==> src/rtl/alu_pkg.sv <==
// Shared constants and types for the ALU issue stage: op codes, flag bit
// positions within the flag vector, and the issue FSM state encoding.
package alu_pkg;

    // Operation codes carried on req_op / alu_op
    localparam int OP_DIV = 0;
    localparam int OP_MUL = 1;

    // Bit positions of the ALU-defined flags inside the L-bit flag vector
    localparam int MUL_OVF   = 0;
    localparam int DIV_REM   = 1;
    localparam int DIV_ZERO  = 2;
    localparam int DIV_OVF   = 3;
    localparam int NUM_FLAGS = 4;

    // Issue FSM states
    typedef enum logic [1:0] {
        IDLE  = 2'd0,
        ISSUE = 2'd1,
        RESP  = 2'd2
    } state_t;

endpackage

==> src/rtl/alu_flag_reg.sv <==
// Sticky flag register. A capture from the ALU always wins over a clear, so
// a clear that lands in the capture cycle cannot wipe the fresh result flags.
module alu_flag_reg
    import alu_pkg::*;
#(
    parameter int L = 16
) (
    input  logic         clk,
    input  logic         rst_n,
    input  logic         clr,
    input  logic         cap_en,
    input  logic [L-1:0] cap_flags,
    output logic [L-1:0] flags
);

    logic [L-1:0] flags_q;
    logic [L-1:0] flags_d;

    // Next flag value: capture has priority, then clear, else hold
    always_comb begin
        flags_d = flags_q;
        if (cap_en) begin
            flags_d = cap_flags;
        end else if (clr) begin
            flags_d = '0;
        end
    end

    // Flag storage
    always_ff @(posedge clk or negedge rst_n) begin
        if (!rst_n) begin
            flags_q <= '0;
        end else begin
            flags_q <= flags_d;
        end
    end

    assign flags = flags_q;

endmodule

==> src/rtl/alu_issue.sv <==
// Single-outstanding issue stage for a fixed-latency external ALU.
// A request is latched in IDLE, the operand registers drive the ALU for
// ALU_LAT cycles, then the result is captured and held until the consumer
// takes it. req_ready/rsp_valid are registered so both stay low during reset
// and req_ready rises on the first edge after reset is released.
// ALU_LAT must be in 1..4.
module alu_issue
    import alu_pkg::*;
#(
    parameter int L       = 16,
    parameter int OP_W    = 1,
    parameter int ALU_LAT = 1
) (
    input  logic            clk,
    input  logic            rst_n,
    input  logic            req_valid,
    output logic            req_ready,
    input  logic [OP_W-1:0] req_op,
    input  logic [L-1:0]    req_a,
    input  logic [L-1:0]    req_b,
    output logic            rsp_valid,
    input  logic            rsp_ready,
    output logic [L-1:0]    rsp_result,
    output logic [L-1:0]    rsp_flags,
    input  logic            flags_clr,
    output logic [L-1:0]    flags,
    output logic [OP_W-1:0] alu_op,
    output logic [L-1:0]    alu_a,
    output logic [L-1:0]    alu_b,
    output logic [L-1:0]    alu_flags_in,
    input  logic [L-1:0]    alu_r,
    input  logic [L-1:0]    alu_flags_out
);

    localparam int CNT_W = 3;

    state_t            state_q, state_d;
    logic [CNT_W-1:0]  cnt_q, cnt_d;
    logic [OP_W-1:0]   op_q, op_d;
    logic [L-1:0]      a_q, a_d;
    logic [L-1:0]      b_q, b_d;
    logic [L-1:0]      res_q, res_d;
    logic [L-1:0]      rspf_q, rspf_d;
    logic              ready_q, ready_d;
    logic              valid_q, valid_d;
    logic              capture;
    logic [L-1:0]      flags_cur;

    // Next-state, operand latching, wait counter and result capture
    always_comb begin
        state_d = state_q;
        cnt_d   = cnt_q;
        op_d    = op_q;
        a_d     = a_q;
        b_d     = b_q;
        res_d   = res_q;
        rspf_d  = rspf_q;
        capture = 1'b0;
        case (state_q)
            IDLE: begin
                if (req_valid && ready_q) begin
                    op_d    = req_op;
                    a_d     = req_a;
                    b_d     = req_b;
                    cnt_d   = CNT_W'(ALU_LAT);
                    state_d = ISSUE;
                end
            end
            ISSUE: begin
                if (cnt_q == CNT_W'(1)) begin
                    capture = 1'b1;
                    res_d   = alu_r;
                    rspf_d  = alu_flags_out;
                    cnt_d   = '0;
                    state_d = RESP;
                end else begin
                    cnt_d = cnt_q - CNT_W'(1);
                end
            end
            RESP: begin
                if (rsp_ready) begin
                    state_d = IDLE;
                end
            end
            default: begin
                state_d = IDLE;
                cnt_d   = '0;
            end
        endcase
        // Handshake outputs follow the state being entered
        ready_d = (state_d == IDLE);
        valid_d = (state_d == RESP);
    end

    // State, counter, operand and response registers
    always_ff @(posedge clk or negedge rst_n) begin
        if (!rst_n) begin
            state_q <= IDLE;
            cnt_q   <= '0;
            op_q    <= '0;
            a_q     <= '0;
            b_q     <= '0;
            res_q   <= '0;
            rspf_q  <= '0;
            ready_q <= 1'b0;
            valid_q <= 1'b0;
        end else begin
            state_q <= state_d;
            cnt_q   <= cnt_d;
            op_q    <= op_d;
            a_q     <= a_d;
            b_q     <= b_d;
            res_q   <= res_d;
            rspf_q  <= rspf_d;
            ready_q <= ready_d;
            valid_q <= valid_d;
        end
    end

    // Sticky flags; a clear is honoured in every cycle except the capture
    alu_flag_reg #(
        .L (L)
    ) u_flag_reg (
        .clk       (clk),
        .rst_n     (rst_n),
        .clr       (flags_clr),
        .cap_en    (capture),
        .cap_flags (alu_flags_out),
        .flags     (flags_cur)
    );

    assign req_ready    = ready_q;
    assign rsp_valid    = valid_q;
    assign rsp_result   = res_q;
    assign rsp_flags    = rspf_q;
    assign flags        = flags_cur;
    assign alu_op       = op_q;
    assign alu_a        = a_q;
    assign alu_b        = b_q;
    assign alu_flags_in = flags_cur;

endmodule
==> config.mk <==
export PLATFORM = asap7
export DESIGN_NAME = alu_issue
export DESIGN_NICKNAME = d
export VERILOG_FILES = /design/src/rtl/alu_pkg.sv /design/src/rtl/alu_flag_reg.sv /design/src/rtl/alu_issue.sv
export SDC_FILE = /design/constraint.sdc
export NUM_CORES = 1
export LEC_CHECK = 0
export BUFFER_PORTS_ARGS = -buffer_cell BUFx2_ASAP7_75t_R
export CORE_ASPECT_RATIO = 1.4
export CORE_MARGIN = 1
export CORE_UTILIZATION = 45
export CORNER = TC
export CTS_BUF_LIST = BUFx8_ASAP7_75t_R BUFx16f_ASAP7_75t_R
export DETAILED_ROUTE_END_ITERATION = 8
export MAX_ROUTING_LAYER = M5
export PLACE_DENSITY = 0.73
export SETUP_SLACK_MARGIN = 5.0
export SLEW_MARGIN = 20
export SYNTH_ARGS = -nofsm -noshare
export SYNTH_HDL_FRONTEND = slang
export SYNTH_SLANG_ARGS = --single-unit
==> constraint.sdc <==
# times in ps, capacitances in fF
create_clock -name clk -period 276 [get_ports clk]
set_input_delay 55.2 -clock clk [delete_from_list [all_inputs] [get_ports clk]]
set_output_delay 55.2 -clock clk [all_outputs]
set_load 1 [all_outputs]
==> results of run 1 <==
## cell type report
| type | instances | area [um^2] | area share |
|---|---|---|---|
| Tie cell | 87 | 3.805 | 0.04793 |
| Multi-Input combinational cell | 183 | 19.48 | 0.2454 |
| Clock buffer | 11 | 1.925 | 0.02424 |
| Timing Repair Buffer | 185 | 13.98 | 0.1761 |
| Sequential cell | 87 | 32.98 | 0.4154 |
| Inverter | 88 | 3.922 | 0.04940 |
| Tap cell | 100 | 2.916 | 0.03673 |
| Clock inverter | 5 | 0.3791 | 0.004775 |
## worst register-to-register path: stages (launching register included)
cell	delay [ps]
DFFASRHQNx1	78
AND2x4	41
AND4x2	78
OA21x2	45
## through the flow
step / util / area, um^2 / hold slack (ps) / power [W] / worst slack [ps]
floorplan: - / 64.71 / 34.04 / 0.001423 / 59.49
global placement: 0.5835 / 77.00 / 69.97 / 0.001651 / 22.19
detailed placement: 0.5835 / 77.00 / 70.38 / 0.001666 / 20.23
CTS: 0.6010 / 79.30 / 10.66 / 0.001935 / 9.963
global route: 0.6017 / 79.39 / 10.91 / 0.001999 / 7.821
finish: 0.6017 / 79.39 / 8.465 / 0.001931 / 15.02
## repair_timing
item | CTS | global route
setup buffers | 0 | 1
setup endpoints to repair | 0 | 1
endpoints found under the hold margin | 0 | 0
hold buffers | 0 | 0
## synthesized netlist by cell type
library cell | n | area (um^2)
INVx4 | 1 | 0.08748
BUFx2 | 40 | 2.916
AO31x2 | 1 | 0.2333
OR3x1 | 4 | 0.3499
AND2x2 | 2 | 0.1750
XNOR2x2 | 1 | 0.1604
BUFx4f | 1 | 0.1166
NAND2x1 | 1 | 0.08748
AND4x2 | 1 | 0.1166
AND4x1 | 1 | 0.1021
INVx2 | 2 | 0.1166
OA21x2 | 27 | 2.756
DFFASRHQNx1 | 87 | 32.98
TIEHIx1 | 1 | 0.04374
AO21x1 | 14 | 1.225
NAND2x2 | 1 | 0.1458
INVx1 | 85 | 3.718
BUFx6f | 9 | 1.312
OR4x2 | 2 | 0.2333
AND5x1 | 51 | 5.949
AO21x2 | 43 | 4.389
AO32x1 | 1 | 0.1166
NOR2x1 | 16 | 1.400
AND2x4 | 1 | 0.1458
AO33x2 | 1 | 0.1458
BUFx3 | 2 | 0.1750
OA211x2 | 1 | 0.1166
OR5x1 | 14 | 1.633
## final timing paths
kind	to	cells after the start	slack, ps	from
max	rsp_valid	3	15	state_q[1]
min	rsp_flags[9]	1	8	rst_n
max reg2reg	u_flag_reg.flags[7]	3	18	cnt_q[2]
min reg2reg	alu_a[3]	2	70	alu_a[3]
max in group asynchronous	alu_a[10]	2	183	rst_n
min in group clk	state_q[1]	3	26	rsp_ready
## where the power goes
part	leakage, nW	internal [W]	switching, W	total (W)
combinational	35.4	0.000491	0.000485	0.000976
clock	3.04	0.000142	0.000129	0.000271
sequential	14.6	0.000607	0.0000773	0.000684
## sequential cells by signal, indices dropped and copies added (netlist names)
register	cells
alu_op	1
alu_a	16
req_ready	1
rsp_flags	16
cnt_q	3
alu_b	16
state_q	2
u_flag_reg.flags	16
rsp_result	16
## logic make-up after synthesis
logic type / count (synthesis) / synth area share
compound gates: 88 / 0.1474
xor+xnor: 1 / 0.002632
buf+inv: 140 / 0.1385
flops: 87 / 0.5411
other cells: 1 / 0.0007177
simple gates: 94 / 0.1696
## routing by layer
| layer | vias to the layer above | wire (um) | track usage |
|---|---|---|---|
| M7 | - | 0 | - |
| M6 | 0 | 0 | - |
| M5 | 0 | 100 | 0.04495 |
| M4 | 96 | 159 | 0.02742 |
| M3 | 390 | 683 | 0.1802 |
| M2 | 2591 | 447 | 0.1861 |
| M1 | 1770 | - | - |
==> metrics.md, run 1 <==
| Metric | Value |
|---|---|
| Status | `completed` |
| CTS tree | `done` |
| CP Cell Sequence | `INVx2, BUFx3, BUFx2` |
| Register area share after synthesis | `0.5411` |
| Final worst path period need | `about 260 ps` |
| Share of cells above drive strength 1 | `0.4412` |
| Final TNS setup | `0 ps` |
| Post-CTS resize count | `0` |
| Die height | `15.77 um` |
| Drt wl/cell | `1.863 um` |
| Detailed placement HPWL | `1.073 mm` |
| Std-Cell Rows | `50` |
| Global-route wire length before repair | `2.140 mm` |
| Clock Sinks | `a little under 90` |
| Worst endpoint required time | `221 ps` |
| Clk_skew | `2.384 ps` |
| Starting Density | `0.4619` |
| # fillers | `704` |
| Clk root buf | `BUFx8` |
| Clk slew on worst S/H paths | `18 ps` |
| CP Capture Type | `output pin` |
| DR vias | `between 4000 and 5000` |
| Die ar. | `between 150 and 200 um^2` |
| Die W | `11.84 um` |
| Num CTS Buffers | `9` |
| Peak supply drop | `0.007617 V` |
| Final #Nets | `711` |
| GPL Wtd Cong | `0.6010` |
| Post-route ant nets | `0` |
| Fmax | `3.832 GHz` |
| Crit path DAT | `206 ps` |
| Area delta synth->final | `30.26%` |
| Worst Max-Slew Pin Slew | `107.9 ps` |
| CP Buf/Inv Count | `3` |
| Max-Cap Viols | `0` |
| Vias per cell | `6.497` |
| Most frequent cells in the layout | `BUFx2 (167), DFFASRHQNx1 (87), TIEHIx1 (87), INVx1 (85), AND5x1 (51)` |
| Syn_area_per_cell | `0.1483 um^2` |
| Post-Place Cells | `729` |
| Worst-skew pair later-pin latency | `53 ps` |
| Maximum clock path buffer count | `2` |
| GR Overflow Total | `0` |
| Fin crit share | `0.9456` |
| Final hold violations | `0` |
| Pwr dens | `24320 nW/um^2` |
| DRC violations left | `0` |
| Setup Crit Path Kind | `flip-flop to output pin` |
| Number of antenna diodes | `0` |
| IO Port Bufs | `168` |
| Largest delay contributor family on the critical path | `buffers and inverters` |
| Commonest non-fill, non-tap cell in the layout | `BUFx2` |
| CP startpoint kind | `flip-flop` |
| CP Max Fanout | `16` |
| Cell area after synthesis | `60.94 um^2` |
| Final count of pins violating max slew | `0` |
| Pin count of the biggest net entering global routing | `52` |
| Tot GR Track Use | `0.1163` |
| Final WL | `1.390 mm` |
| Count of cell types in the netlist | `28` |
| Cells after synthesis | `411` |
| First-pass detailed-route iteration total | `4` |
| CP max-delay cell | `DFFASRHQNx1` |
| Yosys reg bits | `87` |
| Iter 0 DRT Violations | `94` |
| Unrepaired setup endpoints after global routing | `no` |
| Core area | `131.9 um^2` |
| Final setup viols | `0` |
| H-tree depth | `3` |
| Top-level I/O count | `169` |
| Hold WC Path Type | `input pin to async pin` |
| Static Leak | `53.03 nW` |
| Max transition margin | `0.6629` |
| Worst stage delay on the critical path | `70 ps` |
| Ys Warns | `1` |
| Final cell count without fillers | `approximately 750` |
| Number of global-route vias before repair | `4516` |
Note: power is estimated with default switching activity, not from simulation.
==> inputs of run 2 (changes only) <==
==> constraint.sdc (replaced) <==
# times in ps, capacitances in fF
create_clock -name clk -period 310 [get_ports clk]
set_input_delay 62 -clock clk [delete_from_list [all_inputs] [get_ports clk]]
set_output_delay 62 -clock clk [all_outputs]
set_load 1 [all_outputs]
==> metrics.md, run 2 (synthesis results as in run 1) <==
| Metric | Value |
|---|---|
| Starting Density | `0.4619` |
| Iter 0 DRT Violations | `144` |
| Clock Sinks | `87` |
| Share of cells above drive strength 1 | `0.4317` |
| Final hold violations | `0` |
| Postcts setup bufs | `0` |
| Final Power | `0.001694 W` |
| Worst endpoint required time | `248 ps` |
| Number of global-route vias before repair | `roughly 4600` |
| Number of antenna diodes | `0` |
| Global-route wire length before repair | `between 2 and 2.5 mm` |
| Area delta synth->final | `28.90%` |
| CP Buf/Inv Count | `3` |
| H-tree depth | `3` |
| Clk root buf | `BUFx8` |
| CP max-delay cell | `DFFASRHQNx1` |
| Hold Buf Count CTS | `0` |
| Unrepaired setup endpoints after global routing | `no` |
| Pin count of the biggest net entering global routing | `56` |
| Worst-skew pair later-pin latency | `54 ps` |
| GPL Wtd Cong | `0.5940` |
| Final setup viols | `0` |
| Max transition margin | `0.6084` |
| CP startpoint kind | `flip-flop` |
| Final #Nets | `702` |
| CP Cell Sequence | `INVx1, BUFx3, BUFx2` |
| Commonest non-fill, non-tap cell in the layout | `BUFx2` |
| Final count of pins violating max slew | `0` |
| Core area | `131.9 um^2` |
| Final cell count without fillers | `737` |
| Die W | `11.84 um` |
| Num CTS Buffers | `9` |
| First-pass detailed-route iteration total | `4` |
| Setup Crit Path Kind | `flip-flop to output pin` |
| IO Port Bufs | `about 170` |
| Std-Cell Rows | `50` |
| FF-to-FF setup slack | `40 ps` |
| Tot GR Track Use | `0.1152` |
| Die height | `15.77 um` |
| CP Max Fanout | `19` |
| Detailed placement HPWL | `approximately 1.0 mm` |
| Pwr dens | `21570 nW/um^2` |
| Crit path DAT | `roughly 210 ps` |
| Post-route ant nets | `0` |
| Drt wl/cell | `~1.8 um` |
| Final worst path period need | `between 200 and 300 ps` |
| Status | `completed` |
| Final TNS setup | `0 ps` |
| Worst Max-Slew Pin Slew | `125.3 ps` |
| Clk slew on worst S/H paths | `17 ps` |
| DR vias | `between 4000 and 5000` |
| Maximum clock path buffer count | `2` |
| Final WL | `between 1 and 1.5 mm` |
| DRC violations left | `0` |
| Max-Cap Viols | `0` |
| Worst stage delay on the critical path | `70 ps` |
| Hold WC Path Type | `input pin to async pin` |
| CP Capture Type | `output pin` |
| Fmax | `about 3.7 GHz` |
| Vias per cell | `6.299` |
| Largest delay contributor family on the critical path | `buffers and inverters` |
| Fin crit share | `0.8709` |
| CTS tree | `done` |
| Static Leak | `around 52 nW` |
| Clk_skew | `3.059 ps` |
| Most frequent cells in the layout | `BUFx2 (167), DFFASRHQNx1 (87), TIEHIx1 (87), INVx1 (86), AND5x1 (51)` |
| Post-CTS resize count | `0` |
| Peak supply drop | `0.006552 V` |
| GR Overflow Total | `0` |
| Post-Place Cells | `721` |
| Top-level I/O count | `between 150 and 200` |
| Die ar. | `186.6 um^2` |
[run 2: cell types whose count changed in the layout (fill, tap and decap cells not counted), sizes merged]
cell / previous run / this run
BUF: 196 / 187
[run 2: final cells by class]
| cell class | instances | area, um^2 |
|---|---|---|
| Clock buffer | 11 | 1.925 |
| Clock inverter | 5 | 0.3937 |
| Fill cell | 755 | 53.39 |
| Inverter | 88 | 3.922 |
| Multi-Input combinational cell | 183 | 19.48 |
| Sequential cell | 87 | 32.98 |
| Tap cell | 100 | 2.916 |
| Tie cell | 87 | 3.805 |
| Timing Repair Buffer | 176 | 13.14 |
[run 2: metrics by stage]
| stage | util | hold slack, ps | instance area, um^2 | worst slack (ps) |
|---|---|---|---|---|
| 2_1_floorplan | - | 40.84 | 64.71 | 93.49 |
| 3_3_place_gp | 0.5778 | 70.41 | 76.24 | 47.61 |
| 3_5_place_dp | 0.5778 | 69.92 | 76.24 | 45.20 |
| 4_1_cts | 0.5954 | 18.76 | 78.56 | 42.38 |
| 5_1_grt | 0.5954 | 16.59 | 78.56 | 31.42 |
| 6_report | 0.5954 | 17.30 | 78.56 | 40.02 |
[run 2: power breakdown]
part	internal [W]	total, W	switching, W
clock	0.000127	0.000243	0.000115
sequential	0.000540	0.000611	0.0000705
combinational	0.000420	0.000841	0.000421
[run 2: final timing paths]
kind,startpoint,endpoint,cells after the start
worst max-delay path,req_ready,req_ready,3
min in group clk,rsp_ready,state_q[1],3
worst min-delay path,rst_n,rsp_flags[6],1
max in group asynchronous,rst_n,cnt_q[1],2
worst min register to register,alu_a[2],alu_a[2],2
worst max register to register,state_q[1],req_ready,3
[run 2: layer usage]
| metal | wire length [um] | vias to the layer above | track usage |
|---|---|---|---|
| M1 | - | 1752 | - |
| M2 | 431 | 2431 | 0.1800 |
| M3 | 656 | 362 | 0.1771 |
| M4 | 166 | 97 | 0.03307 |
| M5 | 106 | 0 | 0.04473 |
| M6 | 0 | 0 | - |
| M7 | 0 | - | - |
==> inputs of run 3 (changes only) <==
==> constraint.sdc (replaced) <==
# times in ps, capacitances in fF
create_clock -name clk -period 340 [get_ports clk]
set_input_delay 68 -clock clk [delete_from_list [all_inputs] [get_ports clk]]
set_output_delay 68 -clock clk [all_outputs]
set_load 1 [all_outputs]
==> metrics.md, run 3 (synthesis results as in run 1) <==
| Metric | Value |
|---|---|
| Status | `completed` |
| Most frequent cells in the layout | `BUFx2 (167), DFFASRHQNx1 (87), TIEHIx1 (87), INVx1 (86), AND5x1 (51)` |
| Std-Cell Rows | `50` |
| Dpl ws | `65.56 ps` |
| Die W | `11.84 um` |
| Worst-skew pair later-pin latency | `55 ps` |
| Share of cells above drive strength 1 | `0.4290` |
| Clk root buf | `BUFx8` |
| Final setup viols | `0` |
| Hold WC Path Type | `input pin to async pin` |
| Sequential Power Share | `0.365` |
| CP max-delay cell | `DFFASRHQNx1` |
| Number of global-route vias before repair | `around 4500` |
| Detailed placement HPWL | `1.034 mm` |
| Crit path DAT | `225 ps` |
| Final WL | `approximately 1.4 mm` |
| Num CTS Buffers | `9` |
| Final worst path period need | `292.9 ps` |
| Top-level I/O count | `169` |
| Final TNS setup | `0 ps` |
| Max transition margin | `0.6284` |
| DRC violations left | `0` |
| CTS tree | `done` |
| Die ar. | `186.6 um^2` |
| Core area | `around 130 um^2` |
| Post-Place Cells | `719` |
| Fin crit share | `0.8614` |
| Hold Buf Count CTS | `0` |
| Clock Sinks | `87` |
| DR vias | `4697` |
| Max-Cap Viols | `0` |
| CP Max Fanout | `20` |
| Number of antenna diodes | `0` |
| Pin count of the biggest net entering global routing | `57` |
| Area delta synth->final | `27.97%` |
| Peak supply drop | `approximately 0.0064 V` |
| Tot GR Track Use | `0.1151` |
| Setup Crit Path Kind | `flip-flop to output pin` |
| Starting Density | `0.4619` |
| First-pass detailed-route iteration total | `4` |
| GR Overflow Total | `0` |
| Iter 0 DRT Violations | `~190` |
| Final instance area | `between 70 and 80 um^2` |
| Net Sw Frac | `0.3624` |
| Post-CTS resize count | `0` |
| Clock Power Share | `0.128` |
| CP Capture Type | `output pin` |
| P_sw | `around 0.00055 W` |
| Worst Max-Slew Pin Slew | `118.9 ps` |
| Final #Nets | `700` |
| Final WS setup | `47.14 ps` |
| Clk slew on worst S/H paths | `17 ps` |
| Drt wl/cell | `1.865 um` |
| Static Leak | `50.96 nW` |
| Maximum clock path buffer count | `2` |
| Worst endpoint required time | `272 ps` |
| Clk_skew | `4.100 ps` |
| CP Cell Sequence | `INVx1, BUFx2` |
| GPL Wtd Cong | `0.5971` |
| Unrepaired setup endpoints after global routing | `no` |
| Die height | `around 16 um` |
| Worst stage delay on the critical path | `70 ps` |
| Pint | `0.0009662 W` |
| Fmax | `3.415 GHz` |
| Pwr dens | `around 19000 nW/um^2` |
| Commonest non-fill, non-tap cell in the layout | `BUFx2` |
| Final hold violations | `0` |
| Placed Area | `76.06 um^2` |
| Postcts setup bufs | `0` |
| Comb pwr share | `0.507` |
| Vias per cell | `6.399` |
| Global-route wire length before repair | `between 2 and 2.5 mm` |
| IO Port Bufs | `roughly 170` |
| H-tree depth | `3` |
| Final count of pins violating max slew | `0` |
| Final cell count without fillers | `734` |
| CP startpoint kind | `flip-flop` |
| Post-route ant nets | `0` |
[run 3: final cells by class]
type                    instances  area [um^2]
clock buffers                   9        1.575
clock inverters                 6       0.3499
fillers                       728        53.96
inverters                      88        3.922
multi-input cells             183        19.48
flip-flops and latches         87        32.98
well taps                     100        2.916
tie cells                      87        3.805
repair buffers                174        12.96
[run 3: per-layer routing]
metal,vias to the layer above,wire length (um),GRT usage
M1,1747,-,-
M2,2462,434,0.1807
M3,387,669,0.1795
M4,101,160,0.02937
M5,0,105,0.04429
M6,0,0,-
M7,-,0,-
[run 3: stage by stage]
step           power, W  utilization  hold slack [ps]
6_report       0.001515       0.5911            21.71
5_1_grt        0.001572       0.5911            23.67
4_1_cts        0.001522       0.5911            24.20
3_5_place_dp   0.001329       0.5765            70.49
3_3_place_gp   0.001319       0.5765            70.53
2_1_floorplan  0.001155            -            46.84
[run 3: power groups by stage]
stage               sequential, W  combinational [W]  clock [W]
floorplan                0.000554           0.000601          0
global placement         0.000559           0.000760          0
detailed placement       0.000560           0.000769          0
CTS                      0.000554           0.000771   0.000196
global route             0.000560           0.000807   0.000205
finish                   0.000553           0.000768   0.000194
[run 3: worst paths after layout]
kind	to	start	depth (start not counted)	slack, ps
setup / recovery	req_ready	req_ready	2	47
hold / removal	rsp_flags[6]	rst_n	1	22
setup reg to reg	state_q[1]	state_q[0]	3	63
hold reg to reg	alu_a[2]	alu_a[2]	2	71
max in group asynchronous	req_ready	rst_n	2	215
min in group clk	state_q[1]	rsp_ready	3	38
[run 3: critical path, delay by kind of cell, from the launching register on]
| kind | cells | cell delay [ps] |
|---|---|---|
| DFF | 1 | 70 |
| buffers and inverters | 2 | 99 |
